File: config.mk
export PLATFORM = ihp-sg13g2
export DESIGN_NAME = orb_frame_sequencer
export DESIGN_NICKNAME = d
export VERILOG_FILES = /design/src/rtl/orb_seq_pkg.sv /design/src/rtl/orb_seq_watchdog.sv /design/src/rtl/orb_frame_sequencer.sv
export SDC_FILE = /design/constraint.sdc
export NUM_CORES = 1
export LEC_CHECK = 0
export ABC_AREA = 1
export ABC_CLOCK_PERIOD_IN_PS = 2200
export BUFFER_PORTS_ARGS = -buffer_cell sg13g2_buf_4
export CORE_UTILIZATION = 35
export DETAILED_ROUTE_END_ITERATION = 16
export PLACE_DENSITY_LB_ADDON = 0.05
export SKIP_LAST_GASP = 1
export SYNTH_ARGS = -nofsm -noshare
export SYNTH_HDL_FRONTEND = slang
export SYNTH_HIERARCHICAL = 1
export SYNTH_SLANG_ARGS = --single-unit
File: constraint.sdc
create_clock -name clk -period 2.2 [get_ports clk]
set_input_delay 0.44 -clock clk [delete_from_list [all_inputs] [get_ports clk]]
set_output_delay 0.44 -clock clk [all_outputs]
set_load 0.005 [all_outputs]
File: src/rtl/orb_seq_pkg.sv
// Shared types and constants for the ORB frame sequencer: FSM states, stage
// codes used in err_stage, and watchdog sizing constants.
package orb_seq_pkg;

    typedef enum logic [2:0] {
        ST_IDLE,
        ST_EXT_GO,
        ST_EXT_WAIT,
        ST_FAST_GO,
        ST_FAST_WAIT,
        ST_DESC_GO,
        ST_DESC_WAIT,
        ST_DONE
    } seq_state_t;

    typedef enum logic [1:0] {
        STG_NONE = 2'd0,
        STG_EXT  = 2'd1,
        STG_FAST = 2'd2,
        STG_DESC = 2'd3
    } stage_t;

    // Border fill of a 571x438 extended image is the longest stage.
    localparam int BORDER_FILL_CYC = 250098;
    localparam int TMO_CYC_DEF     = 300000;

    function automatic stage_t wait_stage(input seq_state_t s);
        case (s)
            ST_EXT_WAIT:  return STG_EXT;
            ST_FAST_WAIT: return STG_FAST;
            ST_DESC_WAIT: return STG_DESC;
            default:      return STG_NONE;
        endcase
    endfunction

endpackage

File: src/rtl/orb_seq_watchdog.sv
// Per-stage watchdog: cleared outside wait states, counts while enabled,
// flags expiry on the cycle the count reaches TMO_CYC-1. Never wraps.
module orb_seq_watchdog
    import orb_seq_pkg::*;
#(
    parameter int TMO_W   = 20,
    parameter int TMO_CYC = TMO_CYC_DEF
) (
    input  logic clk,
    input  logic rst_n,
    input  logic clr,
    input  logic en,
    output logic expire
);

    localparam logic [TMO_W-1:0] EXP_VAL = TMO_W'(TMO_CYC - 1);
    localparam logic [TMO_W-1:0] CNT_MAX = '1;

    logic [TMO_W-1:0] cnt_q, cnt_d;

    always_comb begin
        cnt_d = cnt_q;
        if (clr) begin
            cnt_d = '0;
        end else if (en && (cnt_q != CNT_MAX)) begin
            cnt_d = cnt_q + TMO_W'(1);
        end
    end

    always_ff @(posedge clk or negedge rst_n) begin
        if (!rst_n) begin
            cnt_q <= '0;
        end else begin
            cnt_q <= cnt_d;
        end
    end

    assign expire = en && (cnt_q == EXP_VAL);

endmodule

File: src/rtl/orb_frame_sequencer.sv
// Per-frame ORB front-end sequencer: border -> FAST -> descriptor for each
// pyramid level, with one queued frame request and a per-stage watchdog.
module orb_frame_sequencer
    import orb_seq_pkg::*;
#(
    parameter int NUM_LEVELS = 4,
    parameter int TMO_W      = 20,
    parameter int TMO_CYC    = TMO_CYC_DEF
) (
    input  logic       clk,
    input  logic       rst_n,
    input  logic       frame_req,
    input  logic       abort,
    output logic       ext_start,
    input  logic       ext_done,
    output logic       fast_start,
    input  logic       fast_done,
    output logic       desc_start,
    input  logic       desc_done,
    output logic [1:0] level,
    output logic       busy,
    output logic       frame_done,
    output logic       overrun,
    output logic       err_tmo,
    output logic [1:0] err_stage,
    input  logic       err_clr
);

    localparam logic [1:0] LAST_LVL = 2'(NUM_LEVELS - 1);

    seq_state_t state_q, state_d;
    logic [1:0] level_q, level_d;
    logic       pending_q, pending_d;
    logic       overrun_q, overrun_d;
    logic       err_tmo_q, err_tmo_d;
    stage_t     err_stage_q, err_stage_d;

    // Index 0 = ext, 1 = fast, 2 = desc. Edges are registered so a done
    // level held for several cycles advances the FSM only once.
    logic [2:0] done_in, done_d1_q, done_edge_q, done_edge_d;
    logic       cur_edge, wd_en, wd_expire;
    stage_t     cur_stage;

    assign done_in     = {desc_done, fast_done, ext_done};
    assign done_edge_d = done_in & ~done_d1_q;

    assign wd_en = (state_q == ST_EXT_WAIT) || (state_q == ST_FAST_WAIT) ||
                   (state_q == ST_DESC_WAIT);

    orb_seq_watchdog #(
        .TMO_W   (TMO_W),
        .TMO_CYC (TMO_CYC)
    ) u_wdog (
        .clk    (clk),
        .rst_n  (rst_n),
        .clr    (!wd_en),
        .en     (wd_en),
        .expire (wd_expire)
    );

    always_comb begin
        cur_stage = wait_stage(state_q);
        case (state_q)
            ST_EXT_WAIT:  cur_edge = done_edge_q[0];
            ST_FAST_WAIT: cur_edge = done_edge_q[1];
            ST_DESC_WAIT: cur_edge = done_edge_q[2];
            default:      cur_edge = 1'b0;
        endcase
    end

    always_comb begin
        state_d     = state_q;
        level_d     = level_q;
        pending_d   = pending_q;
        overrun_d   = overrun_q;
        err_tmo_d   = err_tmo_q;
        err_stage_d = err_stage_q;

        // Clear first so a same-cycle error below still lands.
        if (err_clr) begin
            overrun_d   = 1'b0;
            err_tmo_d   = 1'b0;
            err_stage_d = STG_NONE;
        end

        if (abort) begin
            state_d   = ST_IDLE;
            level_d   = '0;
            pending_d = 1'b0;
        end else begin
            if (frame_req && (state_q != ST_IDLE)) begin
                if (pending_q) overrun_d = 1'b1;
                else           pending_d = 1'b1;
            end

            case (state_q)
                ST_IDLE: begin
                    if (frame_req || pending_q) begin
                        state_d   = ST_EXT_GO;
                        level_d   = '0;
                        pending_d = 1'b0;
                    end
                end
                ST_EXT_GO:  state_d = ST_EXT_WAIT;
                ST_FAST_GO: state_d = ST_FAST_WAIT;
                ST_DESC_GO: state_d = ST_DESC_WAIT;
                ST_EXT_WAIT, ST_FAST_WAIT, ST_DESC_WAIT: begin
                    if (cur_edge) begin
                        case (state_q)
                            ST_EXT_WAIT:  state_d = ST_FAST_GO;
                            ST_FAST_WAIT: state_d = ST_DESC_GO;
                            default: begin
                                if (level_q < LAST_LVL) begin
                                    level_d = level_q + 2'd1;
                                    state_d = ST_EXT_GO;
                                end else begin
                                    state_d = ST_DONE;
                                end
                            end
                        endcase
                    end else if (wd_expire) begin
                        err_tmo_d   = 1'b1;
                        err_stage_d = cur_stage;
                        pending_d   = 1'b0;
                        level_d     = '0;
                        state_d     = ST_IDLE;
                    end
                end
                ST_DONE: begin
                    level_d = '0;
                    state_d = ST_IDLE;
                end
                default: state_d = ST_IDLE;
            endcase
        end
    end

    always_ff @(posedge clk or negedge rst_n) begin
        if (!rst_n) begin
            state_q     <= ST_IDLE;
            level_q     <= '0;
            pending_q   <= 1'b0;
            overrun_q   <= 1'b0;
            err_tmo_q   <= 1'b0;
            err_stage_q <= STG_NONE;
            done_d1_q   <= '0;
            done_edge_q <= '0;
        end else begin
            state_q     <= state_d;
            level_q     <= level_d;
            pending_q   <= pending_d;
            overrun_q   <= overrun_d;
            err_tmo_q   <= err_tmo_d;
            err_stage_q <= err_stage_d;
            done_d1_q   <= done_in;
            done_edge_q <= done_edge_d;
        end
    end

    assign ext_start  = (state_q == ST_EXT_GO);
    assign fast_start = (state_q == ST_FAST_GO);
    assign desc_start = (state_q == ST_DESC_GO);
    assign frame_done = (state_q == ST_DONE);
    assign busy       = (state_q != ST_IDLE);
    assign level      = level_q;
    assign overrun    = overrun_q;
    assign err_tmo    = err_tmo_q;
    assign err_stage  = err_stage_q;

endmodule

File: ihp-sg13g2_excerpts/config.mk
# Excerpt of ihp-sg13g2/config.mk
# The design's config.mk overrides what is set with ?=.
export DONT_USE_CELLS += \
sg13g2_lgcp_1 \
sg13g2_sighold \
sg13g2_slgcp_1 \
sg13g2_dfrbp_2
export CORE_MARGIN ?= 17.5
export PLACE_DENSITY ?= 0.65
export MIN_ROUTING_LAYER    ?= Metal2
export MAX_ROUTING_LAYER    ?= Metal5
File: ihp-sg13g2_excerpts/tech.lef
# Excerpt of ihp-sg13g2/lef/sg13g2_tech.lef
LAYER Metal2
  TYPE ROUTING ;
  DIRECTION VERTICAL ;
  PITCH 0.48 ;
  WIDTH 0.20 ;
END Metal2
LAYER Metal3
  TYPE ROUTING ;
  DIRECTION HORIZONTAL ;
  PITCH 0.42 ;
  WIDTH 0.20 ;
END Metal3
LAYER Metal4
  TYPE ROUTING ;
  DIRECTION VERTICAL ;
  PITCH 0.48 ;
  WIDTH 0.20 ;
END Metal4
LAYER Metal5
  TYPE ROUTING ;
  DIRECTION HORIZONTAL ;
  PITCH 0.42 ;
  WIDTH 0.20 ;
END Metal5
# Excerpt of ihp-sg13g2/lef/sg13g2_stdcell.lef
SITE CoreSite
  CLASS CORE ;
  SIZE 0.48 BY 3.78 ;
END CoreSite
File: ihp-sg13g2_excerpts/setRC.tcl
# Excerpt of ihp-sg13g2/setRC.tcl
# Resistance in kohm and capacitance in pF, per um of wire. Final timing uses extracted values instead.
set_layer_rc -layer Metal2 -resistance 2.53519E-03 -capacitance 1.69121E-04
set_layer_rc -layer Metal3 -resistance 1.54329E-03 -capacitance 1.82832E-04
set_layer_rc -layer Metal4 -resistance 6.31424E-04 -capacitance 1.66454E-04
set_layer_rc -layer Metal5 -resistance 6.84051E-04 -capacitance 8.57431E-05
set_wire_rc -signal -resistance 2.07259E-03 -capacitance 1.73072E-04
set_wire_rc -clock -resistance 2.48603E-03 -capacitance 1.44812E-04
File: ihp-sg13g2_excerpts/cells.lib
/* An excerpt, not the whole library; the values are those that the flow read. It holds, for a
   selection of cell families, the type with the most instances after synthesis of run 1. Some cells
   of the worst setup path after synthesis of run 1 are included. Delay tables are given for some
   arcs of that path, cut to the rows and columns near its slews and loads. Other cells, attributes
   and tables are omitted. */
/* ihp-sg13g2/lib/sg13g2_stdcell_typ_1p20V_25C.lib */
library (sg13g2_stdcell_typ_1p20V_25C) {
  delay_model : table_lookup;
  capacitive_load_unit (1,pf);
  leakage_power_unit : "1pW";
  time_unit : "1ns";
  voltage_unit : "1V";
  nom_temperature : 25;
  nom_voltage : 1.2;
  operating_conditions (sg13g2_stdcell_typ_1p20V_25C) {
    process : 1;
    temperature : 25;
    voltage : 1.2;
  }
  lu_table_template (TIMING_DELAY_7x7ds1) {
    variable_1 : input_net_transition;
    variable_2 : total_output_net_capacitance;
  }
  cell (sg13g2_a21oi_1) {
    area : 9.072;
    cell_leakage_power : 114.477;
    pin (Y) {
      direction : "output";
      function : "!((A1*A2)+B1)";
    }
    pin (A1) {
      direction : "input";
      capacitance : 0.00301392;
    }
    pin (A2) {
      direction : "input";
      capacitance : 0.00304949;
    }
    pin (B1) {
      direction : "input";
      capacitance : 0.00287829;
    }
  }
  cell (sg13g2_buf_4) {
    area : 14.5152;
    pin (X) {
      direction : "output";
      function : "A";
      timing () {
        related_pin : "A";
        timing_sense : positive_unate;
        timing_type : combinational;
        cell_fall (TIMING_DELAY_7x7ds1) {
          index_1 ("0.0186, 0.0966");
          index_2 ("0.001, 0.0936, 0.156");
          values ( \
            "0.0624446, 0.126646, 0.162059", \
            "0.0998451, 0.165055, 0.200625" \
          );
        }
      }
    }
    pin (A) {
      direction : "input";
      capacitance : 0.00370215;
    }
  }
  cell (sg13g2_dfrbpq_1) {
    area : 48.9888;
    cell_leakage_power : 510.516;
    pin (Q) {
      direction : "output";
      function : "IQ";
      timing () {
        related_pin : "CLK";
        timing_sense : non_unate;
        timing_type : rising_edge;
        cell_rise (TIMING_DELAY_7x7ds1) {
          index_1 ("0.0186, 0.0966");
          index_2 ("0.001, 0.0234");
          values ( \
            "0.156312, 0.221556", \
            "0.193883, 0.259702" \
          );
        }
      }
    }
    pin (CLK) {
      direction : "input";
      capacitance : 0.00276968;
    }
    pin (D) {
      direction : "input";
      capacitance : 0.00141962;
    }
    pin (RESET_B) {
      direction : "input";
      capacitance : 0.00508666;
    }
    ff (IQ,IQN) {
      clear : "RESET_B'";
      clocked_on : "CLK";
      next_state : "D";
    }
  }
  cell (sg13g2_inv_1) {
    area : 5.4432;
    cell_leakage_power : 63.0032;
    pin (Y) {
      direction : "output";
      function : "!(A)";
    }
    pin (A) {
      direction : "input";
      capacitance : 0.00286745;
    }
  }
  cell (sg13g2_nand2_1) {
    area : 7.2576;
    cell_leakage_power : 81.2456;
    pin (Y) {
      direction : "output";
      function : "!(A*B)";
    }
    pin (A) {
      direction : "input";
      capacitance : 0.00288593;
    }
    pin (B) {
      direction : "input";
      capacitance : 0.00297812;
    }
  }
  cell (sg13g2_nand4_1) {
    area : 10.8864;
    pin (Y) {
      direction : "output";
      function : "!(A*B*C*D)";
      timing () {
        related_pin : "A";
        timing_sense : negative_unate;
        timing_type : combinational;
        cell_fall (TIMING_DELAY_7x7ds1) {
          index_1 ("0.0186, 0.0966, 0.174, 0.3294");
          index_2 ("0.001, 0.0234");
          values ( \
            "0.0571422, 0.23621", \
            "0.0832838, 0.269501", \
            "0.101703, 0.302745", \
            "0.128065, 0.362824" \
          );
        }
      }
    }
    pin (A) {
      direction : "input";
      capacitance : 0.00287103;
    }
    pin (B) {
      direction : "input";
      capacitance : 0.00301034;
    }
    pin (C) {
      direction : "input";
      capacitance : 0.00302907;
    }
    pin (D) {
      direction : "input";
      capacitance : 0.00299934;
    }
  }
  cell (sg13g2_nor2_1) {
    area : 7.2576;
    cell_leakage_power : 82.9235;
    pin (Y) {
      direction : "output";
      function : "!(A+B)";
    }
    pin (A) {
      direction : "input";
      capacitance : 0.00304068;
    }
    pin (B) {
      direction : "input";
      capacitance : 0.00291906;
    }
  }
  cell (sg13g2_nor3_2) {
    area : 16.3296;
    pin (Y) {
      direction : "output";
      function : "!(A+B+C)";
      timing () {
        related_pin : "C";
        timing_sense : negative_unate;
        timing_type : combinational;
        cell_rise (TIMING_DELAY_7x7ds1) {
          index_1 ("0.0186, 0.0966, 0.174");
          index_2 ("0.001, 0.0468");
          values ( \
            "0.0462979, 0.253526", \
            "0.0695274, 0.282839", \
            "0.0837911, 0.313448" \
          );
        }
      }
    }
    pin (A) {
      direction : "input";
      capacitance : 0.00575969;
    }
    pin (B) {
      direction : "input";
      capacitance : 0.0057518;
    }
    pin (C) {
      direction : "input";
      capacitance : 0.00557185;
    }
  }
}
Word-level counts from Yosys, hierarchy flattened
Index checks and enable logic that the tools add are counted.

Add/sub/neg operators: 2. Reduce and logical (&&, ||, !) cells: 13. Bitwise logic cells: 2. Eq/ne operators: 14. Order comparisons: 1. Muxes and demuxes: 38.

Operator list (number): 20-bit two-way mux (2); 2-bit two-way mux (11); 20-bit by 1-bit adder with 20-bit output (second input constant) (1); 20-bit by 19-bit equality test with 1-bit output (second input constant) (1); 20-bit inequality test (second input constant) (1); 3-bit one-hot mux with 6 select lines (1); 3-bit two-way mux (5); 1-bit two-way mux (14); 3-bit equality test (second input constant) (4); 2-bit one-hot mux with 3 select lines (2); 4-bit inequality test (second input constant) (2); 3-bit by 2-bit equality test with 1-bit output (second input constant) (2); 3-bit one-hot mux with 2 select lines (1); 5-bit AND reduction (1); 4-bit by 3-bit inequality test with 1-bit output (second input constant) (1); 4-bit nonzero test (1); 3-bit bitwise AND (1); 3-bit by 1-bit equality test with 1-bit output (second input constant) (1); 1-bit logical AND (3); 3-bit zero test (1); 1-bit logical OR (3); 3-bit inequality test (second input constant) (1); 3-bit NOT (1); 1-bit one-hot mux with 3 select lines (1); 8 further kinds (8).

Bits in registers: 36. Output and inout port bits: 11. Logic and storage cells: 79. Input bits: 8.

Logic depth before layout (Yosys ltp)
Gate-level depths: netlist of run 1.

Depth after elaboration: 8. Depth in mapped cells: 13.

By module
The synthesis of run 1 kept the hierarchy.

By module, submodules not included: orb_seq_watchdog (times used 1, cells an instance 168, area each 2182.7 sq um, seq. area each 979.8 sq um); orb_frame_sequencer (times used 1, cells an instance 98, area each 1451.5 sq um, seq. area each 783.8 sq um).

Worst setup path after synthesis of run 1
OpenSTA, ideal clock, no wires.

Path type: register to register. Start point: reg u_wdog.cnt_q[0]. End point: reg u_wdog.cnt_q[15]. Arrival: 1712 ps. Data required time: 2081 ps. Stages on the path, launching flop included: 13. Slack: 368 ps. Path through: dfrbpq_1 nand3_1 nor3_2 nand4_1 nor3_2 nand4_1 nor3_2 nand4_1 nand2_2 nand2_2 buf_4 nand2_1 nand2_1.

Longest elaborated chain between the ends: 3. Elaborated cells between the ends (all ways): 6. Those cells by class: add/sub (1); eq/ne (2); mux (2); reduce/logical (1).

RTL lines: from (decl) (RTL line orb_seq_watchdog.sv:19) `logic [TMO_W-1:0] cnt_q, cnt_d;`; from (signal assigned) (RTL line orb_seq_watchdog.sv:34) `cnt_q <= cnt_d;`; 20-bit by 1-bit adder with 20-bit output or 20-bit inequality test (tied branches) (RTL line orb_seq_watchdog.sv:26, orb_seq_watchdog.sv:25); 20-bit two-way mux or 1-bit logical AND (tied branches) (RTL line orb_seq_watchdog.sv:25) `end else if (en && (cnt_q != CNT_MAX)) begin`; 20-bit two-way mux or 2-bit inequality test (tied branches).

Several ways; a longest one is shown, not always the timed one. The select of a mux whose other input is x is not followed. A chain may end at the register's enable or synchronous reset.

Final worst setup path of run 1
Start point: reg u_wdog.cnt_q[0]. End point: reg u_wdog.cnt_q[1].

Same word-level chain as after synthesis.

Cells and area after synthesis of run 1, for the excerpt's cell types
Instances and area: nand2_1 (number 55, total area 399.2 sq um); dfrbpq_1 (number 36, total area 1763.6 sq um); inv_1 (number 36, total area 196.0 sq um); nor2_1 (number 34, total area 246.8 sq um); nand4_1 (number 7, total area 76.2 sq um); a21oi_1 (number 7, total area 63.5 sq um); nor3_2 (number 3, total area 49.0 sq um); buf_4 (number 1, total area 14.5 sq um); other types (16) (number 87, total area 825.5 sq um); total (number 266, total area 3634.2 sq um).

Worst setup path after synthesis of run 1, arc by arc
OpenSTA, ideal clock, no wires.

Path type: register to register. Launch clock arrival: 0.0000 ns.

Arc by arc: dfrbpq_1 (timing arc CLK to Q, transitions rise to rise, input slew 0.0000 ns, fanout 5, load 0.0152 pF, cell delay 0.1887 ns); nand3_1 (timing arc B to Y, transitions rise to fall, input slew 0.0718 ns, fanout 3, load 0.0111 pF, cell delay 0.1344 ns); nor3_2 (timing arc C to Y, transitions fall to rise, input slew 0.1182 ns, fanout 5, load 0.0142 pF, cell delay 0.1363 ns); nand4_1 (timing arc A to Y, transitions rise to fall, input slew 0.1359 ns, fanout 2, load 0.0082 pF, cell delay 0.1553 ns); nor3_2 (timing arc C to Y, transitions fall to rise, input slew 0.1404 ns, fanout 4, load 0.0118 pF, cell delay 0.1303 ns); nand4_1 (timing arc A to Y, transitions rise to fall, input slew 0.1254 ns, fanout 3, load 0.0111 pF, cell delay 0.1762 ns); nor3_2 (timing arc C to Y, transitions fall to rise, input slew 0.1665 ns, fanout 4, load 0.0118 pF, cell delay 0.1364 ns); nand4_1 (timing arc A to Y, transitions rise to fall, input slew 0.1290 ns, fanout 5, load 0.0171 pF, cell delay 0.2290 ns); nand2_2 (timing arc A to Y, transitions fall to rise, input slew 0.2258 ns, fanout 10, load 0.0317 pF, cell delay 0.1379 ns); nand2_2 (timing arc A to Y, transitions rise to fall, input slew 0.1110 ns, fanout 7, load 0.0206 pF, cell delay 0.1047 ns); buf_4 (timing arc A to X, transitions fall to fall, input slew 0.0854 ns, fanout 10, load 0.0284 pF, cell delay 0.1138 ns); nand2_1 (timing arc A to Y, transitions fall to rise, input slew 0.0382 ns, fanout 1, load 0.0029 pF, cell delay 0.0340 ns); nand2_1 (timing arc A to Y, transitions rise to fall, input slew 0.0309 ns, fanout 1, load 0.0014 pF, cell delay 0.0356 ns).

Arrival: 1.7124 ns. Data required time: 2.0807 ns. Slack: 0.3683 ns.

==> results of run 1 <==
placed cells by master, fill, tap and decap left out:
| cell | n |
|---|---|
| nor3_1 | 21 |
| nand3_1 | 34 |
| xnor2_1 | 1 |
| nor2_2 | 2 |
| xor2_1 | 1 |
| nand2_1 | 55 |
| nor2_1 | 34 |
| dfrbpq_1 | 36 |
| nand2b_1 | 1 |
| buf_4 | 28 |
| nor2b_1 | 3 |
| a21oi_1 | 7 |
| nand4_1 | 7 |
| inv_4 | 2 |
| and3_1 | 1 |
| o21ai_1 | 6 |
| nand2_2 | 4 |
| a22oi_1 | 1 |
| and4_1 | 1 |
| buf_1 | 19 |
| inv_1 | 40 |
| nor3_2 | 3 |
| nor4_1 | 4 |
kinds of logic after synthesis:
logic type      count (synthesis)
xor+xnor                        2
buf+inv                        44
compound gates                 14
flops                          36
simple gates                  170
layer usage:
layer / wire length (um) / up-vias / global-route usage
Metal2: 3225 / 762 / 0.1195
Metal5: 0 / - / 0
Metal1: - / 985 / -
Metal3: 2918 / 12 / 0.08312
Metal4: 51 / 0 / 0
flip-flops by register name (all words and copies together), names as in the netlist:
| signal | cells |
|---|---|
| err_stage | 2 |
| err_tmo | 1 |
| level | 2 |
| done_edge_q | 3 |
| state_q | 3 |
| overrun | 1 |
| done_d1_q | 3 |
| u_wdog/cnt_q | 20 |
| pending_q | 1 |
cell type report:
type | instances | area [um^2] | share of cell area
Clock buffer | 9 | 130.6 | 0.03150
Clock inverter | 4 | 21.77 | 0.005249
Inverter | 38 | 217.7 | 0.05249
Multi-Input combinational cell | 186 | 1600 | 0.3858
Sequential cell | 36 | 1764 | 0.4252
Timing Repair Buffer | 38 | 413.7 | 0.09974
report_power, final:
part           internal [mW]  switching [mW]
clock network          0.155           0.162
logic                 0.0876           0.181
registers              0.917          0.0228
total                   1.16           0.366
stage by stage:
step | utilization | instances | power (mW) | hold WS [ns] | cell area (um^2)
2_1_floorplan | - | 266 | 1.108 | 0.2144 | 3634
3_5_place_dp | 0.3992 | 295 | 1.221 | 0.2186 | 3974
4_1_cts | 0.4145 | 308 | 1.543 | 0.2218 | 4126
3_3_place_gp | 0.3992 | 295 | 1.223 | 0.2175 | 3974
5_1_grt | 0.4167 | 311 | 1.602 | 0.2316 | 4148
6_report | 0.4167 | 311 | 1.526 | 0.2185 | 4148
worst paths after layout:
check | cells past startpoint | startpoint | slack (ns) | to
worst max-delay path | 12 | u_wdog/cnt_q[0]$_DFFE_PN0P_ | 0.32 | u_wdog/cnt_q[1]$_DFFE_PN0P_
worst min-delay path | 1 | done_d1_q[0]$_DFF_PN0_ | 0.22 | done_edge_q[0]$_DFF_PN0_
worst max register to register | 12 | u_wdog/cnt_q[0]$_DFFE_PN0P_ | 0.32 | u_wdog/cnt_q[1]$_DFFE_PN0P_
worst min register to register | 1 | done_d1_q[0]$_DFF_PN0_ | 0.22 | done_edge_q[0]$_DFF_PN0_
max in group asynchronous | 3 | rst_n | 1.31 | u_wdog/cnt_q[6]$_DFFE_PN0P_
min in group asynchronous | 1 | rst_n | 0.39 | done_edge_q[0]$_DFF_PN0_
repair_timing:
item,CTS,global route
gates resized for setup,0,0
setup endpoints to repair,0,17
hold buffers,0,0
setup buffers,0,3
==> results.cfg, run 1 <==
[outcome]
status = completed

[drt]
ant_nets = 0
vias = 1759
drc = 0
first_pass_iters = 4
post_drt_wl_per_cell_um = 19.92
drt-total-wl_um = 6195
drtIter0Drc = 65
viasPerCell = 5.656

[global_routing]
grt_max_degree = 9
antenna_found_initial = 0
grt_pass1_vias = 1855
grt_pass1_wl_um = 10710
track_usage = 0.04959
overflow = 0

[floorplanning]
core-area_um2 = 9954
die_w_um = 136.9
die_h_um = 136.9
tapCellCount = 0
initial_core_util = 0.3651
dieArea_um2 = 18740
io_pins = 19
rows = 26

[clocking]
numCtsBuffers = 9
cts_max_level = 3
clockBufferDepth = 2
clock_sinks = 36
insertion_delay_ns = 0.23
cts_tree = built
clk_pin_slew_ns = 0.05
ctsRootBufferMaster = buf_4

[timing]
setup_viol = 0
fin_ws_ns = 0.3155
min_period_over_period = 0.8566
drv_slew = 0
fmax_mhz = 530.6
max_slew_margin = 0.9109
drv_fanout = 0
tightest_slew_ns = 0.2235
rsz0062_at_grt = no
tns_ns = 0
skew_ns = 0.007371
period_minus_slack_ns = 1.885
finalHoldViolations = 0

[yosys]
yosysTopAreaCell = dfrbpq_1
ys_seq_area_frac = 0.4853
synth_compound_area_frac = 0.03544
muxShareOfSynthArea = 0
synth_top_area_frac = 0.4853
synth.distinct_cells = 24
synth_area_um2 = 3634
ys_warn_count = 4
post-synth-top-count-cell = nand2_1
avgSynthCellArea_um2 = 13.66
synth_comb_area_leader = simple AND/OR/NAND/NOR gates
synth_ff_type = dfrbpq_1
syn_inst = 266
yosys-top-cells-area = dfrbpq_1 49%, nand2_1 11%, nand3_1 8.5%
synth_nets = 274
synth_xor_xnor_area_share = 0.007988
synth_common_cells = 55 x nand2_1, 36 x dfrbpq_1, 36 x inv_1, 34 x nand3_1, 34 x nor2_1
yosys_register_bits = 36
synth_simple_gate_area_frac = 0.3969

[critical_path]
slowest_delay_ns = 0.22
endpoint_kind = register
crit_type = reg -> reg
path_buf_inv = 1
required_ns = 2.31
crit_family = simple AND/OR/NAND/NOR gates
cp_slowest_cell = dfrbpq_1
crit_chain = nand3_1 -> nor3_2 -> nand4_1 -> nor3_2 -> nand4_1 -> nor3_2 -> nand4_1 -> nand2_2 -> nand2_2 -> buf_4 -> nand2_1 -> nand2_1
crit_path_max_fanout = 8
worstPathArrival_ns = 2.00
critPathLaunchType = register

[placement]
gp_congestion = 0.4587
place_ws_ns = 0.2292
io_buffers = 18
hpwlAfterDp_um = 4732

[power_and_ir_drop]
powerDensity_nw_per_um2 = 367.8
max-vdd-ir-drop_v = 0.002457
leakagePower_nw = 369.8

[final_layout]
synthToLayoutAreaGrowth_pct = 14.13
fillCellCount = 656
layout-drive-gt1-share = 0.1254
antennaDiodeCount = 0
finalNetCount = 317

[hold_path]
min_path_type = reg -> reg

[flow_run]
max_cap_viol_count = 0
(Power assumes the default switching activity.)
==> inputs of run 2 (changes only) <==
--- a/config.mk
+++ b/config.mk
@@ -6,7 +6,7 @@
 export NUM_CORES = 1
 export LEC_CHECK = 0
 export ABC_AREA = 1
-export ABC_CLOCK_PERIOD_IN_PS = 2200
+export ABC_CLOCK_PERIOD_IN_PS = 1600
 export BUFFER_PORTS_ARGS = -buffer_cell sg13g2_buf_4
 export CORE_UTILIZATION = 35
 export DETAILED_ROUTE_END_ITERATION = 16
==> constraint.sdc (replaced) <==
create_clock -name clk -period 1.6 [get_ports clk]
set_input_delay 0.32 -clock clk [delete_from_list [all_inputs] [get_ports clk]]
set_output_delay 0.32 -clock clk [all_outputs]
set_load 0.005 [all_outputs]
==> run 2 against run 1 <==
  * The flow now finishes with violations (setup timing)
  * Die area did not move
  * First-iteration DRC count increased by 86%
  * Maximum frequency is 13% higher
  * Combinational power rose by 78%
  * Register-to-register slack lost 0.39 ns
  * Core utilization rose by 3.5 points
  * Power up 43%
  * Worst hold slack worse by 0.037 ns
  * Critical path type unchanged
  * Critical endpoint is now u_wdog/cnt_q[11]$_DFFE_PN0P_
  * Largest cell class unchanged
  * Highest routed layer is now Metal5
==> results.cfg, run 2 (same netlist as run 1, synthesis figures left out) <==
[outcome]
status = finished with violations
violations = setup timing

[final_layout]
antennaDiodeCount = 0
largest-register = u_wdog/cnt_q
layout_common_cells = 42 x buf_1, 40 x inv_1, 39 x nand2_1, 35 x dfrbpq_1, 34 x nand3_1
final_common_cell = buf_1
largest_reg_flops = 20
fillCellCount = 637
synthToLayoutAreaGrowth_pct = 23.76
finalNetCount = 346
layout-drive-gt1-share = 0.1941
design_area_um2 = 4498
multi_input_area_um2 = 1684
ff_latch_area_um2 = 1765

[clocking]
postCtsHoldBufs = 0
cts_tree = built
clock_sinks = 36
numCtsBuffers = 9
clockBufferDepth = 2
insertion_delay_ns = 0.23
cts_max_level = 3
clk_pin_slew_ns = 0.04
ctsRootBufferMaster = buf_4

[timing]
fin_ws_ns = -0.07509
finalHoldViolations = 0
max_slew_margin = 0.9040
tightest_slew_ns = 0.2407
setup_viol = 16
drv_fanout = 0
rsz0062_at_grt = yes
hold-worst-slack_ns = 0.1818
drv_slew = 0
skew_ns = 0.009716
period_minus_slack_ns = 1.675
min_period_over_period = 1.047
fmax_mhz = 597.0

[critical_path]
worstPathArrival_ns = 1.79
reg2regPathDepth = 18
endpoint_kind = register
crit_path_max_fanout = 2
r2r-end = u_wdog/cnt_q[11]$_DFFE_PN0P_
reg2reg_slack_ns = -0.08
worstReg2RegStart = u_wdog/cnt_q[0]$_DFFE_PN0P_
required_ns = 1.71
critPathLaunchType = register
crit_type = reg -> reg

[drt]
route.metal3.wl_um = 3203
drt-total-wl_um = 6883
vias = 1907
wl_metal2_um = 3577
post_drt_wl_per_cell_um = 20.24
drtIter0Drc = 121
drc = 0
first_pass_iters = 4
viasPerCell = 5.609
ant_nets = 0
wl_metal4_um = 93

[floorplanning]
tapCellCount = 0
io_pins = 19
die_h_um = 136.9
rows = 26
initial_core_util = 0.3651
core-area_um2 = 9954
die_w_um = 136.9
dieArea_um2 = 18740

[global_routing]
grt_most_used_layer = Metal2
grt_max_degree = 9
antenna_found_initial = 0
grt_pass1_vias = 1956
use_metal4 = 0
track_usage = 0.05223
overflow = 0
gr-usage-metal3 = 0.08975
use_metal2 = 0.1229
grt_pass1_wl_um = 11220

[power_and_ir_drop]
max-vdd-ir-drop_v = 0.003299
leakagePower_nw = 354.3
powerDensity_nw_per_um2 = 486.7
total_power_mw = 2.189

[placement]
hpwlAfterDp_um = 4983
place_area_um2 = 4101
io_buffers = 18
gp_congestion = 0.4577

[flow_run]
max_cap_viol_count = 0

[hold_path]
hold_end = done_d1_q[1]$_DFF_PN0_
whs_path_depth = 1
min_path_type = in -> reg
hold_start = fast_done
## run 2: stage by stage
step | worst slack [ns] | instances | util | TNS [ns]
2_1_floorplan | -0.2213 | 266 | - | -3.366
3_3_place_gp | 0.03457 | 312 | 0.4120 | 0
3_5_place_dp | -0.02653 | 312 | 0.4120 | -0.1266
4_1_cts | -0.01174 | 336 | 0.4355 | -0.07530
5_1_grt | -0.2109 | 340 | 0.4519 | -3.570
6_report | -0.07509 | 340 | 0.4519 | -0.8189
## run 2: what timing repair did
action / 4_1_cts / 5_1_grt
endpoints found under the setup margin: 12 / 22
pin swaps: 1 / 2
setup buffers: 11 / 5
resized for setup: 1 / 28
## run 2: cell type report
type,count,share of cell area
Multi-Input combinational cell,186,0.3743
Clock inverter,4,0.004841
Timing Repair Buffer,67,0.1509
Clock buffer,9,0.02904
Inverter,38,0.04841
Sequential cell,36,0.3925
## run 2: report_power, final
part / internal, mW / switching (mW)
registers: 1.26 / 0.0135
logic: 0.180 / 0.296
clock network: 0.214 / 0.225
## run 2: worst max path at each step
stage | startpoint | to | depth (start not counted)
after floorplan | u_wdog/cnt_q[0]$_DFFE_PN0P_ | u_wdog/cnt_q[15]$_DFFE_PN0P_ | 12
after global placement | u_wdog/cnt_q[1]$_DFFE_PN0P_ | u_wdog/cnt_q[13]$_DFFE_PN0P_ | 11
after detailed placement | u_wdog/cnt_q[2]$_DFFE_PN0P_ | u_wdog/cnt_q[16]$_DFFE_PN0P_ | 11
after CTS | u_wdog/cnt_q[2]$_DFFE_PN0P_ | u_wdog/cnt_q[2]$_DFFE_PN0P_ | 11
after global routing | u_wdog/cnt_q[2]$_DFFE_PN0P_ | u_wdog/cnt_q[17]$_DFFE_PN0P_ | 12
final | u_wdog/cnt_q[0]$_DFFE_PN0P_ | u_wdog/cnt_q[11]$_DFFE_PN0P_ | 18
## run 2: metal layers
layer | up-vias | share of wire
Metal3 | 27 | 0.47
Metal4 | 2 | 0.014
Metal1 | 1039 | -
Metal2 | 839 | 0.52
Metal5 | - | 0.0013
## run 2: worst max-delay path, stage by stage (launching register included)
cell and delay [ns]:
dfrbpq_2 0.19, nand3_1 0.12, nor3_2 0.10, nand4_1 0.17
buf_1 0.11, buf_1 0.07, buf_1 0.07, buf_1 0.07
buf_1 0.06, buf_1 0.06, buf_1 0.06, buf_1 0.06
buf_1 0.07, buf_1 0.08, nor2_2 0.06, nor2_1 0.04
nor3_1 0.09, nand2_1 0.07, nand2_1 0.03
==> inputs of run 3 (changes only) <==
--- a/config.mk
+++ b/config.mk
@@ -10,7 +10,7 @@
 export BUFFER_PORTS_ARGS = -buffer_cell sg13g2_buf_4
 export CORE_UTILIZATION = 35
 export DETAILED_ROUTE_END_ITERATION = 16
-export PLACE_DENSITY_LB_ADDON = 0.05
+export PLACE_DENSITY_LB_ADDON = 0.12
 export SKIP_LAST_GASP = 1
 export SYNTH_ARGS = -nofsm -noshare
 export SYNTH_HDL_FRONTEND = slang
==> run 3 against run 2 <==
  * The run still ends with setup timing unresolved
  * Power shrank 2.7%
  * Sequential share of layout area grew 1.3 points
  * Clock-buffer cell count is the same
  * Maximum frequency grew 1.8%
  * First-iteration DRC count shrank 53%
  * Final cell count shrank 2.1%
  * Global-route usage shrank 0.35 points
  * Largest cell class unchanged
  * Clock power shrank 1%
==> results.cfg, run 3 (same netlist as run 1, synthesis figures left out) <==
[outcome]
status = finished with violations
violations = setup timing

[floorplanning]
dieArea_um2 = 18740
tapCellCount = 0
io_pins = 19
die_h_um = 136.9
die_w_um = 136.9
rows = 26
core-area_um2 = 9954
initial_core_util = 0.3651

[global_routing]
grt_pass1_wl_um = 10580
grt_max_degree = 9
grt_pass1_vias = 1916
overflow = 0
antenna_found_initial = 0
track_usage = 0.04870

[timing]
skew_ns = 0.007603
setup_viol = 7
max_slew_margin = 0.9043
fin_ws_ns = -0.04571
fmax_mhz = 607.6
hold-worst-slack_ns = 0.1844
rsz0062_at_grt = yes
tightest_slew_ns = 0.2399
period_minus_slack_ns = 1.646
finalHoldViolations = 0
drv_fanout = 0
drv_slew = 0
min_period_over_period = 1.029

[final_layout]
finalNetCount = 339
largest_reg_flops = 20
synthToLayoutAreaGrowth_pct = 19.92
final_common_cell = nand2_1
layout_common_cells = 55 x nand2_1, 40 x inv_1, 35 x buf_1, 34 x nand3_1, 33 x dfrbpq_1
layout-drive-gt1-share = 0.1532
largest-register = u_wdog/cnt_q
antennaDiodeCount = 0
fillCellCount = 639

[hold_path]
min_path_type = in -> reg
hold_start = ext_done

[drt]
viasPerCell = 5.610
drc = 0
drt-total-wl_um = 6358
first_pass_iters = 4
drtIter0Drc = 57
vias = 1868
ant_nets = 0
post_drt_wl_per_cell_um = 19.09

[critical_path]
crit_path_max_fanout = 2
reg2reg_slack_ns = -0.05
worst_path_most_repeated_cell = buf_1
critPathLaunchType = register
worstReg2RegStart = u_wdog/cnt_q[1]$_DFFE_PN0P_
worstSetupEndpoint = u_wdog/cnt_q[11]$_DFFE_PN0P_
crit_chain = nand3_1 -> nor3_2 -> nand4_1 -> buf_1 -> buf_1 -> buf_1 -> buf_1 -> buf_1 -> buf_1 -> buf_1 -> buf_1 -> buf_1 -> buf_1 -> nor2_2 -> nor2_1 -> nor3_1 -> nand2_1 -> nand2_1
crit_type = reg -> reg
worstPathArrival_ns = 1.76
reg2regPathDepth = 18
r2r-end = u_wdog/cnt_q[11]$_DFFE_PN0P_
required_ns = 1.71
cp_slowest_cell = dfrbpq_2
slowest_delay_ns = 0.19
endpoint_kind = register
critPathLaunch = u_wdog/cnt_q[1]$_DFFE_PN0P_

[clocking]
cts_max_level = 3
clk_pin_slew_ns = 0.04
postCtsHoldBufs = 0
numCtsBuffers = 9
clockBufferDepth = 2
insertion_delay_ns = 0.23
cts_tree = built
ctsRootBufferMaster = buf_4
clock_sinks = 36

[power_and_ir_drop]
switching_share = 0.2376
leakagePower_nw = 362.9
sequentialPowerShare = 0.598
total_power_mw = 2.130
power.internal_mw = 1.624
pwr-share-comb = 0.198
max-vdd-ir-drop_v = 0.005051
clock_power_share = 0.204
powerDensity_nw_per_um2 = 488.8
switchingPower_mw = 0.5061

[placement]
io_buffers = 18
gp_congestion = 0.4622
hpwlAfterDp_um = 4763

[flow_run]
max_cap_viol_count = 0
-- run 3: area by class of cell --
type / instances / area [um^2] / share of cell area
multi-input combinational: 186 / 1618 / 0.3714
clock inverter: 4 / 21.77 / 0.004996
clock buffer: 9 / 130.6 / 0.02998
inverter: 38 / 217.7 / 0.04996
timing repair buffer: 60 / 600.6 / 0.1378
sequential: 36 / 1769 / 0.4059
-- run 3: worst min path at each step --
stage,cells past startpoint,to,slack (ns)
2_1_floorplan,1,done_edge_q[0]$_DFF_PN0_,0.21
3_3_place_gp,1,done_edge_q[2]$_DFF_PN0_,0.22
3_5_place_dp,1,done_edge_q[0]$_DFF_PN0_,0.22
4_1_cts,1,done_d1_q[0]$_DFF_PN0_,0.17
5_1_grt,1,done_d1_q[0]$_DFF_PN0_,0.16
6_report,1,done_d1_q[0]$_DFF_PN0_,0.18
-- run 3: power groups by stage --
stage | Sequential [mW] | Clock (mW) | Combinational [mW]
5_1_grt | 1.28 | 0.481 | 0.472
4_1_cts | 1.27 | 0.447 | 0.406
3_3_place_gp | 1.29 | 0 | 0.406
3_5_place_dp | 1.29 | 0 | 0.402
6_report | 1.28 | 0.434 | 0.421
2_1_floorplan | 1.30 | 0 | 0.232
-- run 3: metal layers --
| layer | wire length [um] | GRT usage |
|---|---|---|
| Metal2 | 3248 | 0.1166 |
| Metal3 | 2995 | 0.08220 |
| Metal4 | 115 | 0 |
| Metal5 | 0 | 0 |
-- run 3: what timing repair did --
item | CTS | global route
endpoints found under the hold margin | 0 | 0
resized for setup | 2 | 12
pin swaps | 1 | 1
setup buffers | 11 | 1
setup endpoints to repair | 18 | 22
-- run 3: critical path: cells and delay by family, from the launching register on --
family	cells	cell delay, ns
flip-flops	1	0.19
buffers and inverters	10	0.67
AND/OR/NAND/NOR	8	0.67
-- run 3: per-stage QoR --
stage / cells / worst slack [ns] / util / area (um^2) / setup TNS [ns]
floorplan: 266 / -0.2213 / - / 3645 / -3.366
global placement: 309 / 0.05678 / 0.4092 / 4073 / 0
detailed placement: 309 / -0.02288 / 0.4092 / 4073 / -0.1907
CTS: 333 / -0.01692 / 0.4329 / 4309 / -0.01964
global route: 333 / -0.1572 / 0.4378 / 4358 / -2.634
finish: 333 / -0.04571 / 0.4378 / 4358 / -0.08363
